<file path="src/rtl/tinyrv_pkg.sv">
// rtl/tinyrv_pkg.sv - shared register-file widths and types
package tinyrv_pkg;
  localparam int XLEN   = 16;
  localparam int NREG   = 8;
  localparam int REG_AW = $clog2(NREG);

  typedef logic [REG_AW-1:0] reg_idx_t;
  typedef logic [XLEN-1:0]   word_t;
endpackage

</file>
<file path="src/rtl/rr_arb2.sv">
// rtl/rr_arb2.sv - two-requester round-robin arbiter, one-hot grant
module rr_arb2 (
  input  logic       clk,
  input  logic       rst_n,
  input  logic [1:0] req,
  output logic [1:0] gnt
);
  logic pref_q, pref_d;

  always_comb begin
    gnt = req;
    if (req == 2'b11) gnt = pref_q ? 2'b10 : 2'b01;
  end

  // The winner yields priority to the other requester next time.
  always_comb begin
    pref_d = pref_q;
    if (gnt != 2'b00) pref_d = gnt[0];
  end

  always_ff @(posedge clk or negedge rst_n) begin
    if (!rst_n) pref_q <= 1'b0;
    else        pref_q <= pref_d;
  end
endmodule

</file>
<file path="src/rtl/regfile_wb_sched.sv">
// rtl/regfile_wb_sched.sv - writeback arbitration, output stage and busy scoreboard
module regfile_wb_sched
  import tinyrv_pkg::*;
(
  input  logic            clk,
  input  logic            rst_n,
  input  logic            iss_valid,
  input  reg_idx_t        iss_rd,
  input  reg_idx_t        iss_rs1,
  input  reg_idx_t        iss_rs2,
  output logic            iss_hazard,
  input  logic            alu_valid,
  input  reg_idx_t        alu_rd,
  input  word_t           alu_dat,
  output logic            alu_ready,
  input  logic            lsu_valid,
  input  reg_idx_t        lsu_rd,
  input  word_t           lsu_dat,
  output logic            lsu_ready,
  output reg_idx_t        rf_tgt,
  output word_t           rf_tgt_dat,
  output logic [NREG-1:0] busy
);
  logic [NREG-1:0] busy_q, busy_d;
  reg_idx_t        tgt_q, tgt_d;
  word_t           dat_q, dat_d;
  logic [1:0]      gnt;
  logic            iss_accept;

  rr_arb2 u_arb (
    .clk   (clk),
    .rst_n (rst_n),
    .req   ({lsu_valid, alu_valid}),
    .gnt   (gnt)
  );

  assign alu_ready  = gnt[0];
  assign lsu_ready  = gnt[1];
  assign iss_hazard = iss_valid & (busy_q[iss_rs1] | busy_q[iss_rs2] | busy_q[iss_rd]);
  assign iss_accept = iss_valid & ~iss_hazard;

  // Idle cycles target x0 so the unconditional register-file write is harmless.
  always_comb begin
    tgt_d = '0;
    dat_d = '0;
    if (gnt[0]) begin
      tgt_d = alu_rd;
      dat_d = alu_dat;
    end else if (gnt[1]) begin
      tgt_d = lsu_rd;
      dat_d = lsu_dat;
    end
  end

  // Clear and set never hit the same bit: issue requires the rd bit to be idle.
  always_comb begin
    busy_d         = busy_q;
    busy_d[tgt_q]  = 1'b0;
    if (iss_accept && iss_rd != '0) busy_d[iss_rd] = 1'b1;
    busy_d[0]      = 1'b0;
  end

  always_ff @(posedge clk or negedge rst_n) begin
    if (!rst_n) begin
      busy_q <= '0;
      tgt_q  <= '0;
      dat_q  <= '0;
    end else begin
      busy_q <= busy_d;
      tgt_q  <= tgt_d;
      dat_q  <= dat_d;
    end
  end

  assign rf_tgt     = tgt_q;
  assign rf_tgt_dat = dat_q;
  assign busy       = busy_q;
endmodule

</file>
<file path="config.mk">
export PLATFORM = asap7
export DESIGN_NAME = regfile_wb_sched
export DESIGN_NICKNAME = d
export VERILOG_FILES = /design/src/rtl/tinyrv_pkg.sv /design/src/rtl/rr_arb2.sv /design/src/rtl/regfile_wb_sched.sv
export SDC_FILE = /design/constraint.sdc
export NUM_CORES = 1
export LEC_CHECK = 0
export ABC_AREA = 0
export BUFFER_PORTS_ARGS = -buffer_cell BUFx2_ASAP7_75t_R
export CORE_ASPECT_RATIO = 0.75
export CORE_MARGIN = 1.2
export CORE_UTILIZATION = 44
export CORNER = WC
export DETAILED_ROUTE_END_ITERATION = 16
export PLACE_DENSITY = 0.78
export SLEW_MARGIN = 5
export SYNTH_ARGS = -nofsm -noshare
export SYNTH_HDL_FRONTEND = slang
export SYNTH_SLANG_ARGS = --single-unit
</file>
<file path="constraint.sdc">
# times in ps, capacitances in fF
create_clock -name clk -period 330 [get_ports clk]
set_input_delay 49.5 -clock clk [delete_from_list [all_inputs] [get_ports clk]]
set_output_delay 49.5 -clock clk [all_outputs]
set_load 5 [all_outputs]
</file>
### Yosys cells after proc, flatten, opt, wreduce, memory -nomap -nowiden

Index checks and enable logic that the tools add are counted.

* input port bits: 52
* bits in registers: 27

* reduce and logical (&&, ||, !) cells: 5
* bitwise gates (word level): 8
* eq/ne operators: 1
* multiplexer cells: 17
* $lt $le $gt $ge: 6

Operators with widths (number)
* $mux 16: 2
* $lt 3x4->1 const B: 4
* $bmux 1 s3: 3
* $and 8x8->8: 1
* $mux 8: 1
* $not 8->8: 1
* $or 8x8->8: 1
* $demux 1 s3: 2
* $ge 3x1->1 const B: 2
* $mux 3: 2
* $mux 1: 5
* $mux 2: 2
* $logic_and 1x1->1: 3
* $reduce_bool 3->1: 1
* $and 1x1->1: 2
* $eq 2x2->1 const B: 1
* $or 1x1->1: 2
* $reduce_bool 2->1: 1
* $not 1->1: 1

### Depth between registers and ports, before layout

Gate-level depths: netlist (run 1).

* depth after elaboration: 9
* gate-level depth with buffers: 7
* depth with buffers taken out: 5

### Cells and area by module

A second synthesis (run 1) with hierarchy kept.

* cell total of the unflattened synthesis: 159
* area total of the unflattened synthesis: 22.030 sq um

Modules (own cells, without submodules)
* regfile_wb_sched: cells an instance 152, instances 1, area an instance 21.054 sq um, seq. area each 9.856 sq um
* rr_arb2: cells an instance 7, instances 1, area an instance 0.977 sq um, seq. area each 0.379 sq um

### Worst setup path after synthesis (run 1)

No wires, ideal clock.

* kind: reg2reg
* from: reg busy_q[1] (netlist: busy[1])
* to: reg busy_q[3] (netlist: busy[3])
* arrival time: 342.0 ps
* path buffers: 1
* cell stages (with the launch flop): 7
* setup slack: -45.0 ps
* cell sequence: DFFASRHQNx1 INVx3 OA211x2 OR3x1 AOI211x1 AO32x1 BUFx3

* longest elaborated chain between the ends: 9
* elaborated cells between the ends (all ways): 13
* classes of those cells: mux: 7; bitwise: 5; reduce/logical: 1

RTL lines
* start, declared: RTL line regfile_wb_sched.sv:24 `logic [NREG-1:0] busy_q, busy_d;`
* start signal, assigned: RTL line regfile_wb_sched.sv:69 `busy_q <= busy_d;`
* $bmux 1 s3: RTL line regfile_wb_sched.sv:39 `assign iss_hazard = iss_valid & (busy_q[iss_rs1] | busy_q[iss_rs2] | busy_q[iss_rd]);`
* $mux 1 (not written as such): RTL line regfile_wb_sched.sv:39
* $or 1x1->1: RTL line regfile_wb_sched.sv:39
* $or 1x1->1 (*): RTL line regfile_wb_sched.sv:39
* $and 1x1->1 (*): RTL line regfile_wb_sched.sv:39
* $not 1->1 (*): RTL line regfile_wb_sched.sv:40 `assign iss_accept = iss_valid & ~iss_hazard;`
* $and 1x1->1 (*): RTL line regfile_wb_sched.sv:40
* $logic_and 1x1->1 (*): RTL line regfile_wb_sched.sv:59 `if (iss_accept && iss_rd != '0) busy_d[iss_rd] = 1'b1;`
* $mux 8 (*): RTL line regfile_wb_sched.sv:59
* via busy_d[3]: RTL line regfile_wb_sched.sv:24

Mark *: on every way through the listed nets, which the timed path passes. The rest lies on a longest branch. The select of a mux whose other input is x is not followed.
A chain may end at the register's enable or synchronous reset.

### Final worst setup path (run 1)

* from: reg busy_q[7] (netlist: busy[7])
* to: out iss_hazard

* longest elaborated chain between the ends: 5
* elaborated cells between the ends (all ways): 9
* classes of those cells: mux: 6; bitwise: 3

RTL lines
* $bmux 1 s3: RTL line regfile_wb_sched.sv:39
* $mux 1 (not written as such): RTL line regfile_wb_sched.sv:39
* $or 1x1->1: RTL line regfile_wb_sched.sv:39
* $or 1x1->1 (*): RTL line regfile_wb_sched.sv:39
* $and 1x1->1 (*): RTL line regfile_wb_sched.sv:39
* end, declared: RTL line regfile_wb_sched.sv:11 `output logic iss_hazard,`

Every way passes the cells marked *; elsewhere a longest branch is shown, timed or not. The select of a mux whose other input is x is not followed.

==> flow_metrics.env, run 1 <==
export IMPL_wirelength_um=706
export IMPL_fin_skew_ps=9.019
export IMPL_critPathKind="flip-flop to primary output"
export IMPL_synth_cells=177
export IMPL_synth_top_area_share_pct=44.91
export IMPL_boundaryPins=82
export IMPL_drive_gt1_share_pct=57.10
export IMPL_violations="negative setup slack"
export IMPL_die_h_um=8.633
export IMPL_drt_pass1_iter_count=3
export IMPL_critPathArrivalTime_ps=413
export IMPL_yosysSeqAreaShare_pct=44.91
export IMPL_fin_cells=375
export IMPL_vdd_drop_max_mv=2.813
export IMPL_grt_max_degree=28
export IMPL_track_usage_pct=8.615
export IMPL_endpoint_kind="primary output"
export IMPL_max_freq_mhz=2162
export IMPL_async_flop_share_pct=100.0
export IMPL_dp_hpwl_um=449.2
export IMPL_clkSinkCount=27
export IMPL_ant_nets=0
export IMPL_crit_slowest_cell="DFFASRHQNx1"
export IMPL_die_area_um2=92.46
export IMPL_worstSetupStartpointType="flip-flop"
export IMPL_cts_buffers=3
export IMPL_crit_buf_inv=1
export IMPL_start_util_pct=46.44
export IMPL_power_leakage_nw=403.1
export IMPL_antenna_cells=0
export IMPL_place_congestion=0.5921
export IMPL_cp_max_fo=4
export IMPL_slew_viol_final=0
export IMPL_worstPathRequired_ps=281
export IMPL_dp_slack_ps=-38.10
export IMPL_vias=2310
export IMPL_powerDensity_nw_per_um2=7271
export IMPL_globalRouteOverflowTotal=0
export IMPL_slew_limit_headroom_pct=41.84
export IMPL_utilization_pct=73.62
export IMPL_synth_ff_type="DFFASRHQNx1"
export IMPL_cts_tree="done"
export IMPL_std_cell_rows=22
export IMPL_finalPower_mw=0.2627
export IMPL_hold_class="input port to flip-flop"
export IMPL_dpl_instance_area_um2=29.80
export IMPL_clkTransAtPathRegs_ps=72
export IMPL_synth_area_um2=22.79
export IMPL_dieWidth_um=10.71
export IMPL_syn_to_final_growth_pct=58.54
export IMPL_fin_crit_ps=462.5
export IMPL_yosysWarningCount=1
export IMPL_place_inst=312
export IMPL_crit_family="flip-flops"
export IMPL_core_area_um2=49.08
export IMPL_status="complete, but fails checks"
export IMPL_vias_per_cell=6.160
export IMPL_cts_root_buf="BUFx2"
export IMPL_grt_pass1_wl_um=1030
export IMPL_avgSynthCellArea_um2=0.1288
export IMPL_routedWlPerCell_um=1.883
export IMPL_cts_buffer_depth=2
export IMPL_fill_cells=215
export IMPL_synth_area_top_cells="DFFASRHQNx1 (45%), AO32x1 (13%), BUFx2 (8.3%), INVx1 (6.1%), OR3x1 (3.5%)"
export IMPL_rsz0062_at_grt="true"
export IMPL_grt_pass1_vias=2184
export IMPL_fin_nets=384
export IMPL_worst_pin_slew_ps=186.1
export IMPL_hold_ws_ps=9.194
export IMPL_numPortBuffers=80
export IMPL_critical_path_cell_chain="AND2x2 -> AO21x1 -> AOI22x1 -> AOI211x1 -> AOI21x1 -> BUFx3"
export IMPL_fin_tns_setup_ps=-985.6
export IMPL_min_period_over_period_pct=140.1
export IMPL_clk_latency_ps=78
export IMPL_fin_area_um2=36.13
export IMPL_max_cap_viol_count=0
export IMPL_cpPeakStageDelay_ps=129
export IMPL_worst_slack_ps=-132.5
export IMPL_setup_viol=15
export IMPL_finalHoldViolations=0
export IMPL_ys_ff_latch=27
export IMPL_htreeDepth=1
export IMPL_yosysTopAreaCell="DFFASRHQNx1"
export IMPL_drc_errors=0
export IMPL_yosysUniqueCellTypes=25
export IMPL_drt_initial_drc_count=60
path summary, 6_finish.rpt:
check / start / endpoint / slack [ps] / cells past startpoint
min in group asynchronous: rst_n / rf_tgt_dat[8] / 12 / 2
worst max register to register: busy[3] / busy[4] / -117 / 9
worst max-delay path: busy[7] / iss_hazard / -132 / 6
worst min-delay path: alu_valid / u_arb.pref_q / 9 / 2
worst min register to register: busy[4] / busy[4] / 112 / 2
max in group asynchronous: rst_n / rf_tgt_dat[3] / 269 / 2
registers in the layout, indices dropped and copies added (netlist names):
name          cells
rf_tgt_dat       16
busy              7
rf_tgt            3
u_arb.pref_q      1
kinds of logic after synthesis:
kind of cell	count (synthesis)	share of synthesized area (%)
AND/OR/NAND/NOR	33	13.37
AO/OA/AOI/OAI	45	22.46
flip-flops	27	44.91
buffers and inverters	70	18.87
other	2	0.3839
synthesized netlist by cell type, types with 2 or more instances:
master       number
AND2x2            7
AND3x1            4
AND4x1            3
AND4x2            2
AO21x1            5
AO32x1           26
BUFx2            26
BUFx3             7
DFFASRHQNx1      27
INVx1            32
INVx2             3
NAND2x1           6
OA211x2           5
OA21x2            5
OR3x1             9
metal layers:
metal  share of wire (%)  routed length (um)  GRT usage (%)
M7                     0                   0              0
M2                    32                 223          17.68
M4                    15                 107          4.663
M6                     0                   0              0
M3                    49                 346          17.48
M5                   4.1                  29          2.157
cell usage in the layout (no fill, tap or decap):
cell type,Yosys,layout
AND2x2,7,6
AND2x4,1,2
AND3x1,4,4
AND4x1,3,3
AND4x2,2,2
AO21x1,5,5
AO32x1,26,26
AOI211x1,1,1
AOI21x1,1,1
AOI22x1,1,1
BUFx10,0,1
BUFx12f,0,3
BUFx2,26,133
BUFx3,7,14
BUFx6f,1,9
DFFASRHQNx1,27,27
INVx1,32,30
INVx2,3,5
INVx3,1,1
NAND2x1,6,5
NAND2x2,0,1
NOR2x1,1,1
OA211x2,5,5
OA21x2,5,7
OAI21x1,1,1
OR3x1,9,9
TIEHIx1,1,27
TIELOx1,1,1
power by group:
part / internal (mW) / switching (mW)
sequential: 0.0733 / 0.00774
combinational: 0.0736 / 0.0673
clock: 0.0174 / 0.0229
timing repair:
item	in CTS	in global routing
cloned	1	1
hold buffers	39	1
hold endpoints to repair	46	1
resized for setup	37	16
setup endpoints to repair	19	31
setup buffers	15	9
pin swaps	5	5
area by class of cell:
type | count | area (um^2) | share of cell area [%]
inverter | 36 | 1.677 | 4.641
multi-input combinational | 80 | 8.486 | 23.49
tap | 44 | 1.283 | 3.551
sequential | 27 | 10.24 | 28.33
tie | 28 | 1.225 | 3.390
clock buffer | 4 | 0.4228 | 1.170
timing repair buffer | 156 | 12.80 | 35.43
No activity file was read; power rests on OpenSTA's default activity.
==> run 2, diff against run 1 <==
--- a/config.mk
+++ b/config.mk
@@ -13,6 +13,7 @@
 export CORNER = WC
 export DETAILED_ROUTE_END_ITERATION = 16
 export PLACE_DENSITY = 0.78
+export SKIP_CTS_REPAIR_TIMING = 1
 export SLEW_MARGIN = 5
 export SYNTH_ARGS = -nofsm -noshare
 export SYNTH_HDL_FRONTEND = slang
==> run 2 against run 1 <==
Compared with the run above:
- the run still ends with negative setup slack unresolved
- power down 3.9%
- combinational power down 7%
- sequential share of layout area up 0.35 points
- die area unchanged
- first-iteration DRC count down 15%
- critical path depth unchanged
- worst hold slack better by 0.21 ps
- count of clock-buffer cells in the layout unchanged
- final cell count down 0.80%
- worst setup slack better by 3.9 ps
- fmax up 0.85%
- largest power group unchanged
- highest routed layer unchanged
==> flow_metrics.env, run 2 (synthesis gave the netlist of run 1 again) <==
export IMPL_cts_buffers=3
export IMPL_p_sw_mw=0.09379
export IMPL_drive_gt1_share_pct=57.01
export IMPL_rsz0062_at_grt="true"
export IMPL_syn_to_final_growth_pct=56.62
export IMPL_utilization_pct=72.73
export IMPL_track_usage_pct=7.040
export IMPL_cts_root_buf="BUFx2"
export IMPL_critical_path_cell_chain="AND2x2 -> AO21x1 -> AOI22x1 -> AOI211x1 -> AOI21x1 -> BUFx3"
export IMPL_drt_initial_drc_count=51
export IMPL_fin_crit_ps=458.6
export IMPL_p_comb_share_pct=52.1
export IMPL_cp_max_fo=4
export IMPL_crit_slowest_cell="DFFASRHQNx1"
export IMPL_crit_buf_inv=1
export IMPL_die_area_um2=92.46
export IMPL_seqPwrFrac_pct=32.4
export IMPL_largest_reg_flops=16
export IMPL_clkPwrFrac_pct=15.6
export IMPL_std_cell_rows=22
export IMPL_clkSinkCount=27
export IMPL_powerDensity_nw_per_um2=7074
export IMPL_max_freq_mhz=2181
export IMPL_critPathArrivalTime_ps=409
export IMPL_boundaryPins=82
export IMPL_numPortBuffers=80
export IMPL_core_area_um2=49.08
export IMPL_cpPeakStageDelay_ps=128
export IMPL_reg2reg_depth=7
export IMPL_slew_limit_headroom_pct=42.87
export IMPL_globalRouteOverflowTotal=0
export IMPL_grt_pass1_vias=1877
export IMPL_place_congestion=0.5921
export IMPL_routedWlPerCell_um=1.664
export IMPL_crit_family="flip-flops"
export IMPL_fill_cells=217
export IMPL_dieWidth_um=10.71
export IMPL_vdd_drop_max_mv=3.213
export IMPL_internal_power_mw=0.1583
export IMPL_worstSetupStartpointType="flip-flop"
export IMPL_start_util_pct=46.44
export IMPL_endpoint_kind="primary output"
export IMPL_status="complete, but fails checks"
export IMPL_cts_tree="done"
export IMPL_fin_nets=381
export IMPL_holdPathStages=2
export IMPL_setup_viol=12
export IMPL_vias_per_cell=6.086
export IMPL_dp_hpwl_um=449.2
export IMPL_grt_pass1_wl_um=855
export IMPL_worst_pin_slew_ps=182.8
export IMPL_final_common_cell="BUFx2"
export IMPL_critPathKind="flip-flop to primary output"
export IMPL_cts_buffer_depth=2
export IMPL_worstSetupPathDepth=6
export IMPL_clk_latency_ps=76
export IMPL_violations="negative setup slack"
export IMPL_place_inst=312
export IMPL_vias=2264
export IMPL_htreeDepth=1
export IMPL_worst_slack_ps=-128.6
export IMPL_hold_ws_ps=9.403
export IMPL_clkTransAtPathRegs_ps=69
export IMPL_slew_viol_final=0
export IMPL_power_leakage_nw=392.7
export IMPL_antenna_cells=0
export IMPL_wirelength_um=619
export IMPL_max_cap_viol_count=0
export IMPL_worstPathRequired_ps=281
export IMPL_drc_errors=0
export IMPL_fin_cells=372
export IMPL_finalHoldViolations=0
export IMPL_drt_pass1_iter_count=2
export IMPL_min_period_over_period_pct=139.0
export IMPL_hold_class="input port to flip-flop"
export IMPL_die_h_um=8.633
export IMPL_p_sw_share_pct=37.14
export IMPL_grt_max_degree=28
export IMPL_dp_slack_ps=-38.10
export IMPL_ant_nets=0
export IMPL_layout_common_cells="BUFx2 (137), INVx1 (29), DFFASRHQNx1 (27), TIEHIx1 (27), AO32x1 (26)"
export IMPL_fin_skew_ps=8.364
[run 2: cell types whose count changed in the layout (fill, tap and decap cells not counted), sizes merged]
cell,before,now
BUF,160,158
OA21,7,6
[run 2: cell type report]
type / count / area, um^2 / share of cell area (%)
Tap cell: 44 / 1.283 / 3.595
Tie cell: 28 / 1.225 / 3.431
Sequential cell: 27 / 10.24 / 28.68
Multi-Input combinational cell: 79 / 8.384 / 23.49
Clock buffer: 4 / 0.4228 / 1.185
Timing Repair Buffer: 154 / 12.45 / 34.89
Inverter: 36 / 1.691 / 4.739
[run 2: stage by stage]
| stage | total power [mW] | TNS [ps] | cell area [um^2] |
|---|---|---|---|
| 2_1_floorplan | 0.1586 | -338.7 | 23.93 |
| 6_report | 0.2525 | -695.1 | 35.69 |
| 5_1_grt | 0.2610 | -872.2 | 35.69 |
| 3_5_place_dp | 0.1824 | -292.8 | 29.80 |
| 4_1_cts | 0.2200 | -661.5 | 30.22 |
| 3_3_place_gp | 0.1817 | -263.3 | 29.80 |
[run 2: final timing paths]
kind	startpoint	endpoint	slack, ps
max	busy[7]	iss_hazard	-129
min	alu_valid	u_arb.pref_q	9
max reg2reg	busy[7]	busy[1]	-78
min reg2reg	u_arb.pref_q	u_arb.pref_q	114
max in group asynchronous	rst_n	rf_tgt_dat[14]	267
min in group asynchronous	rst_n	busy[3]	14
[run 2: power groups by stage]
stage / Clock [mW] / Sequential (mW) / Combinational, mW
floorplan: 0 / 0.0826 / 0.0760
global placement: 0 / 0.0833 / 0.0985
detailed placement: 0 / 0.0835 / 0.0988
CTS: 0.0393 / 0.0816 / 0.0992
global route: 0.0417 / 0.0825 / 0.137
finish: 0.0393 / 0.0817 / 0.131
[run 2: metal layers]
| metal | GRT usage (%) | wire length [um] | vias up |
|---|---|---|---|
| M7 | 0 | 0 | - |
| M6 | 0 | 0 | 0 |
| M5 | 2.382 | 24 | 0 |
| M4 | 4.263 | 89 | 36 |
| M3 | 12.83 | 295 | 209 |
| M2 | 15.25 | 209 | 1158 |
| M1 | - | - | 861 |
==> run 3, diff against run 2 <==
--- a/config.mk
+++ b/config.mk
@@ -14,6 +14,7 @@
 export DETAILED_ROUTE_END_ITERATION = 16
 export PLACE_DENSITY = 0.78
 export SKIP_CTS_REPAIR_TIMING = 1
+export SKIP_LAST_GASP = 1
 export SLEW_MARGIN = 5
 export SYNTH_ARGS = -nofsm -noshare
 export SYNTH_HDL_FRONTEND = slang
==> run 3 against run 2 <==
Compared with the run above:
- the flow still finishes with violations (negative setup slack)
- sequential cell count unchanged
- combinational power decreased by 3%
- global-route usage unchanged
- first-iteration DRC count decreased by 25%
- die area unchanged
- fmax increased by 0.45%
- via count decreased by 0.27%
- count of clock-buffer cells in the layout unchanged
- final cell count unchanged
- non-clock buffer count unchanged
- worst hold slack got worse by 0.26 ps
- final area decreased by 0.90%
- highest routed layer unchanged
==> flow_metrics.env, run 3 (synthesis gave the netlist of run 1 again) <==
export IMPL_fin_crit_ps=456.5
export IMPL_dr_max_layer_used="M5"
export IMPL_max_freq_mhz=2191
export IMPL_drive_gt1_share_pct=57.01
export IMPL_fin_tns_setup_ps=-678.5
export IMPL_p_sw_mw=0.09277
export IMPL_max_cap_viol_count=0
export IMPL_grt_pass1_vias=1877
export IMPL_boundaryPins=82
export IMPL_slew_viol_final=0
export IMPL_cts_buffer_depth=2
export IMPL_routed_wl_m4_um=95
export IMPL_place_congestion=0.5921
export IMPL_globalRouteOverflowTotal=0
export IMPL_fin_skew_ps=8.728
export IMPL_clkTransAtPathRegs_ps=70
export IMPL_die_area_um2=92.46
export IMPL_place_inst=312
export IMPL_final_common_cell="BUFx2"
export IMPL_endpoint_kind="primary output"
export IMPL_worstSetupStartpointType="flip-flop"
export IMPL_power_leakage_nw=377.9
export IMPL_finalHoldViolations=0
export IMPL_setup_viol=13
export IMPL_dieWidth_um=10.71
export IMPL_clk_latency_ps=76
export IMPL_antenna_cells=0
export IMPL_cts_buffers=3
export IMPL_wl_m3_um=286
export IMPL_rsz0062_at_grt="true"
export IMPL_die_h_um=8.633
export IMPL_critPathKind="flip-flop to primary output"
export IMPL_worst_slack_ps=-126.5
export IMPL_drt_pass1_iter_count=4
export IMPL_clkPwrFrac_pct=15.9
export IMPL_internal_power_mw=0.1545
export IMPL_vias=2258
export IMPL_routedWlPerCell_um=1.645
export IMPL_critPathArrivalTime_ps=407
export IMPL_hold_class="input port to flip-flop"
export IMPL_fin_cells=372
export IMPL_status="complete, but fails checks"
export IMPL_wirelength_um=612
export IMPL_wirelength_m2_um=206
export IMPL_worst_pin_slew_ps=177.1
export IMPL_finalPower_mw=0.2476
export IMPL_syn_to_final_growth_pct=55.21
export IMPL_dp_slack_ps=-38.10
export IMPL_drt_initial_drc_count=38
export IMPL_layout_common_cells="BUFx2 (139), INVx1 (29), DFFASRHQNx1 (27), TIEHIx1 (27), AO32x1 (26)"
export IMPL_cts_tree="done"
export IMPL_worstPathRequired_ps=281
export IMPL_cp_max_fo=4
export IMPL_drc_errors=0
export IMPL_seqPwrFrac_pct=32.9
export IMPL_fin_nets=381
export IMPL_largest_reg_flops=16
export IMPL_vias_per_cell=6.070
export IMPL_track_usage_pct=7.040
export IMPL_ff2ff_setup_slack_ps=-76
export IMPL_ant_nets=0
export IMPL_std_cell_rows=22
export IMPL_violations="negative setup slack"
export IMPL_htreeDepth=1
export IMPL_min_period_over_period_pct=138.3
export IMPL_dp_hpwl_um=449.2
export IMPL_numPortBuffers=80
export IMPL_slew_limit_headroom_pct=44.65
export IMPL_p_comb_share_pct=51.1
export IMPL_cts_root_buf="BUFx2"
export IMPL_clkSinkCount=27
export IMPL_grt_max_degree=28
export IMPL_powerDensity_nw_per_um2=7001
export IMPL_start_util_pct=46.44
export IMPL_grt_pass1_wl_um=855
export IMPL_p_sw_share_pct=37.46
export IMPL_utilization_pct=72.07
export IMPL_vdd_drop_max_mv=3.212
export IMPL_core_area_um2=49.08
==> run 3: cell types whose count changed in the layout (fill, tap and decap cells not counted) <==
cell	delta
BUFx2	+2
BUFx12f	-1
BUFx4f	+2
BUFx6f	-3
==> run 3: metal layers <==
metal | global-route usage, % | up-vias
M7 | 0 | -
M6 | 0 | 0
M5 | 2.382 | 0
M4 | 4.263 | 38
M3 | 12.83 | 219
M2 | 15.25 | 1140
M1 | - | 861
==> run 3: area by class of cell <==
type | instances | area, um^2
tie | 28 | 1.225
inverter | 36 | 1.691
tap | 44 | 1.283
clock buffer | 4 | 0.4228
timing repair buffer | 154 | 12.13
fill | 223 | 13.71
multi-input combinational | 79 | 8.384
sequential | 27 | 10.24
==> run 3: power by group through the flow <==
stage          combinational [mW]  sequential (mW)  clock, mW
2_1_floorplan              0.0760           0.0826          0
3_3_place_gp               0.0985           0.0833          0
3_5_place_dp               0.0988           0.0835          0
4_1_cts                    0.0992           0.0816     0.0393
5_1_grt                     0.132           0.0824     0.0417
6_report                    0.127           0.0816     0.0394
==> run 3: worst paths after layout <==
kind	start	to	cells after the start
setup reg to reg	busy[3]	busy[4]	7
max in group asynchronous	rst_n	rf_tgt_dat[14]	2
setup / recovery	busy[3]	iss_hazard	6
hold reg to reg	u_arb.pref_q	u_arb.pref_q	2
min in group asynchronous	rst_n	busy[3]	2
hold / removal	alu_valid	u_arb.pref_q	2
==> run 3: critical path: stages (launching register included) <==
cell         delay, ps
DFFASRHQNx1        117
AND2x2              42
AO21x1              33
OA21x2              36
OA21x2              44
AOI21x1             19
BUFx3               39
==> run 3: metrics by stage <==
stage | instance area (um^2) | hold WS, ps
6_report | 35.37 | 9.146
5_1_grt | 35.37 | 5.504
4_1_cts | 30.22 | -11.86
3_5_place_dp | 29.80 | 84.33
3_3_place_gp | 29.80 | 84.18
2_1_floorplan | 23.93 | 21.25
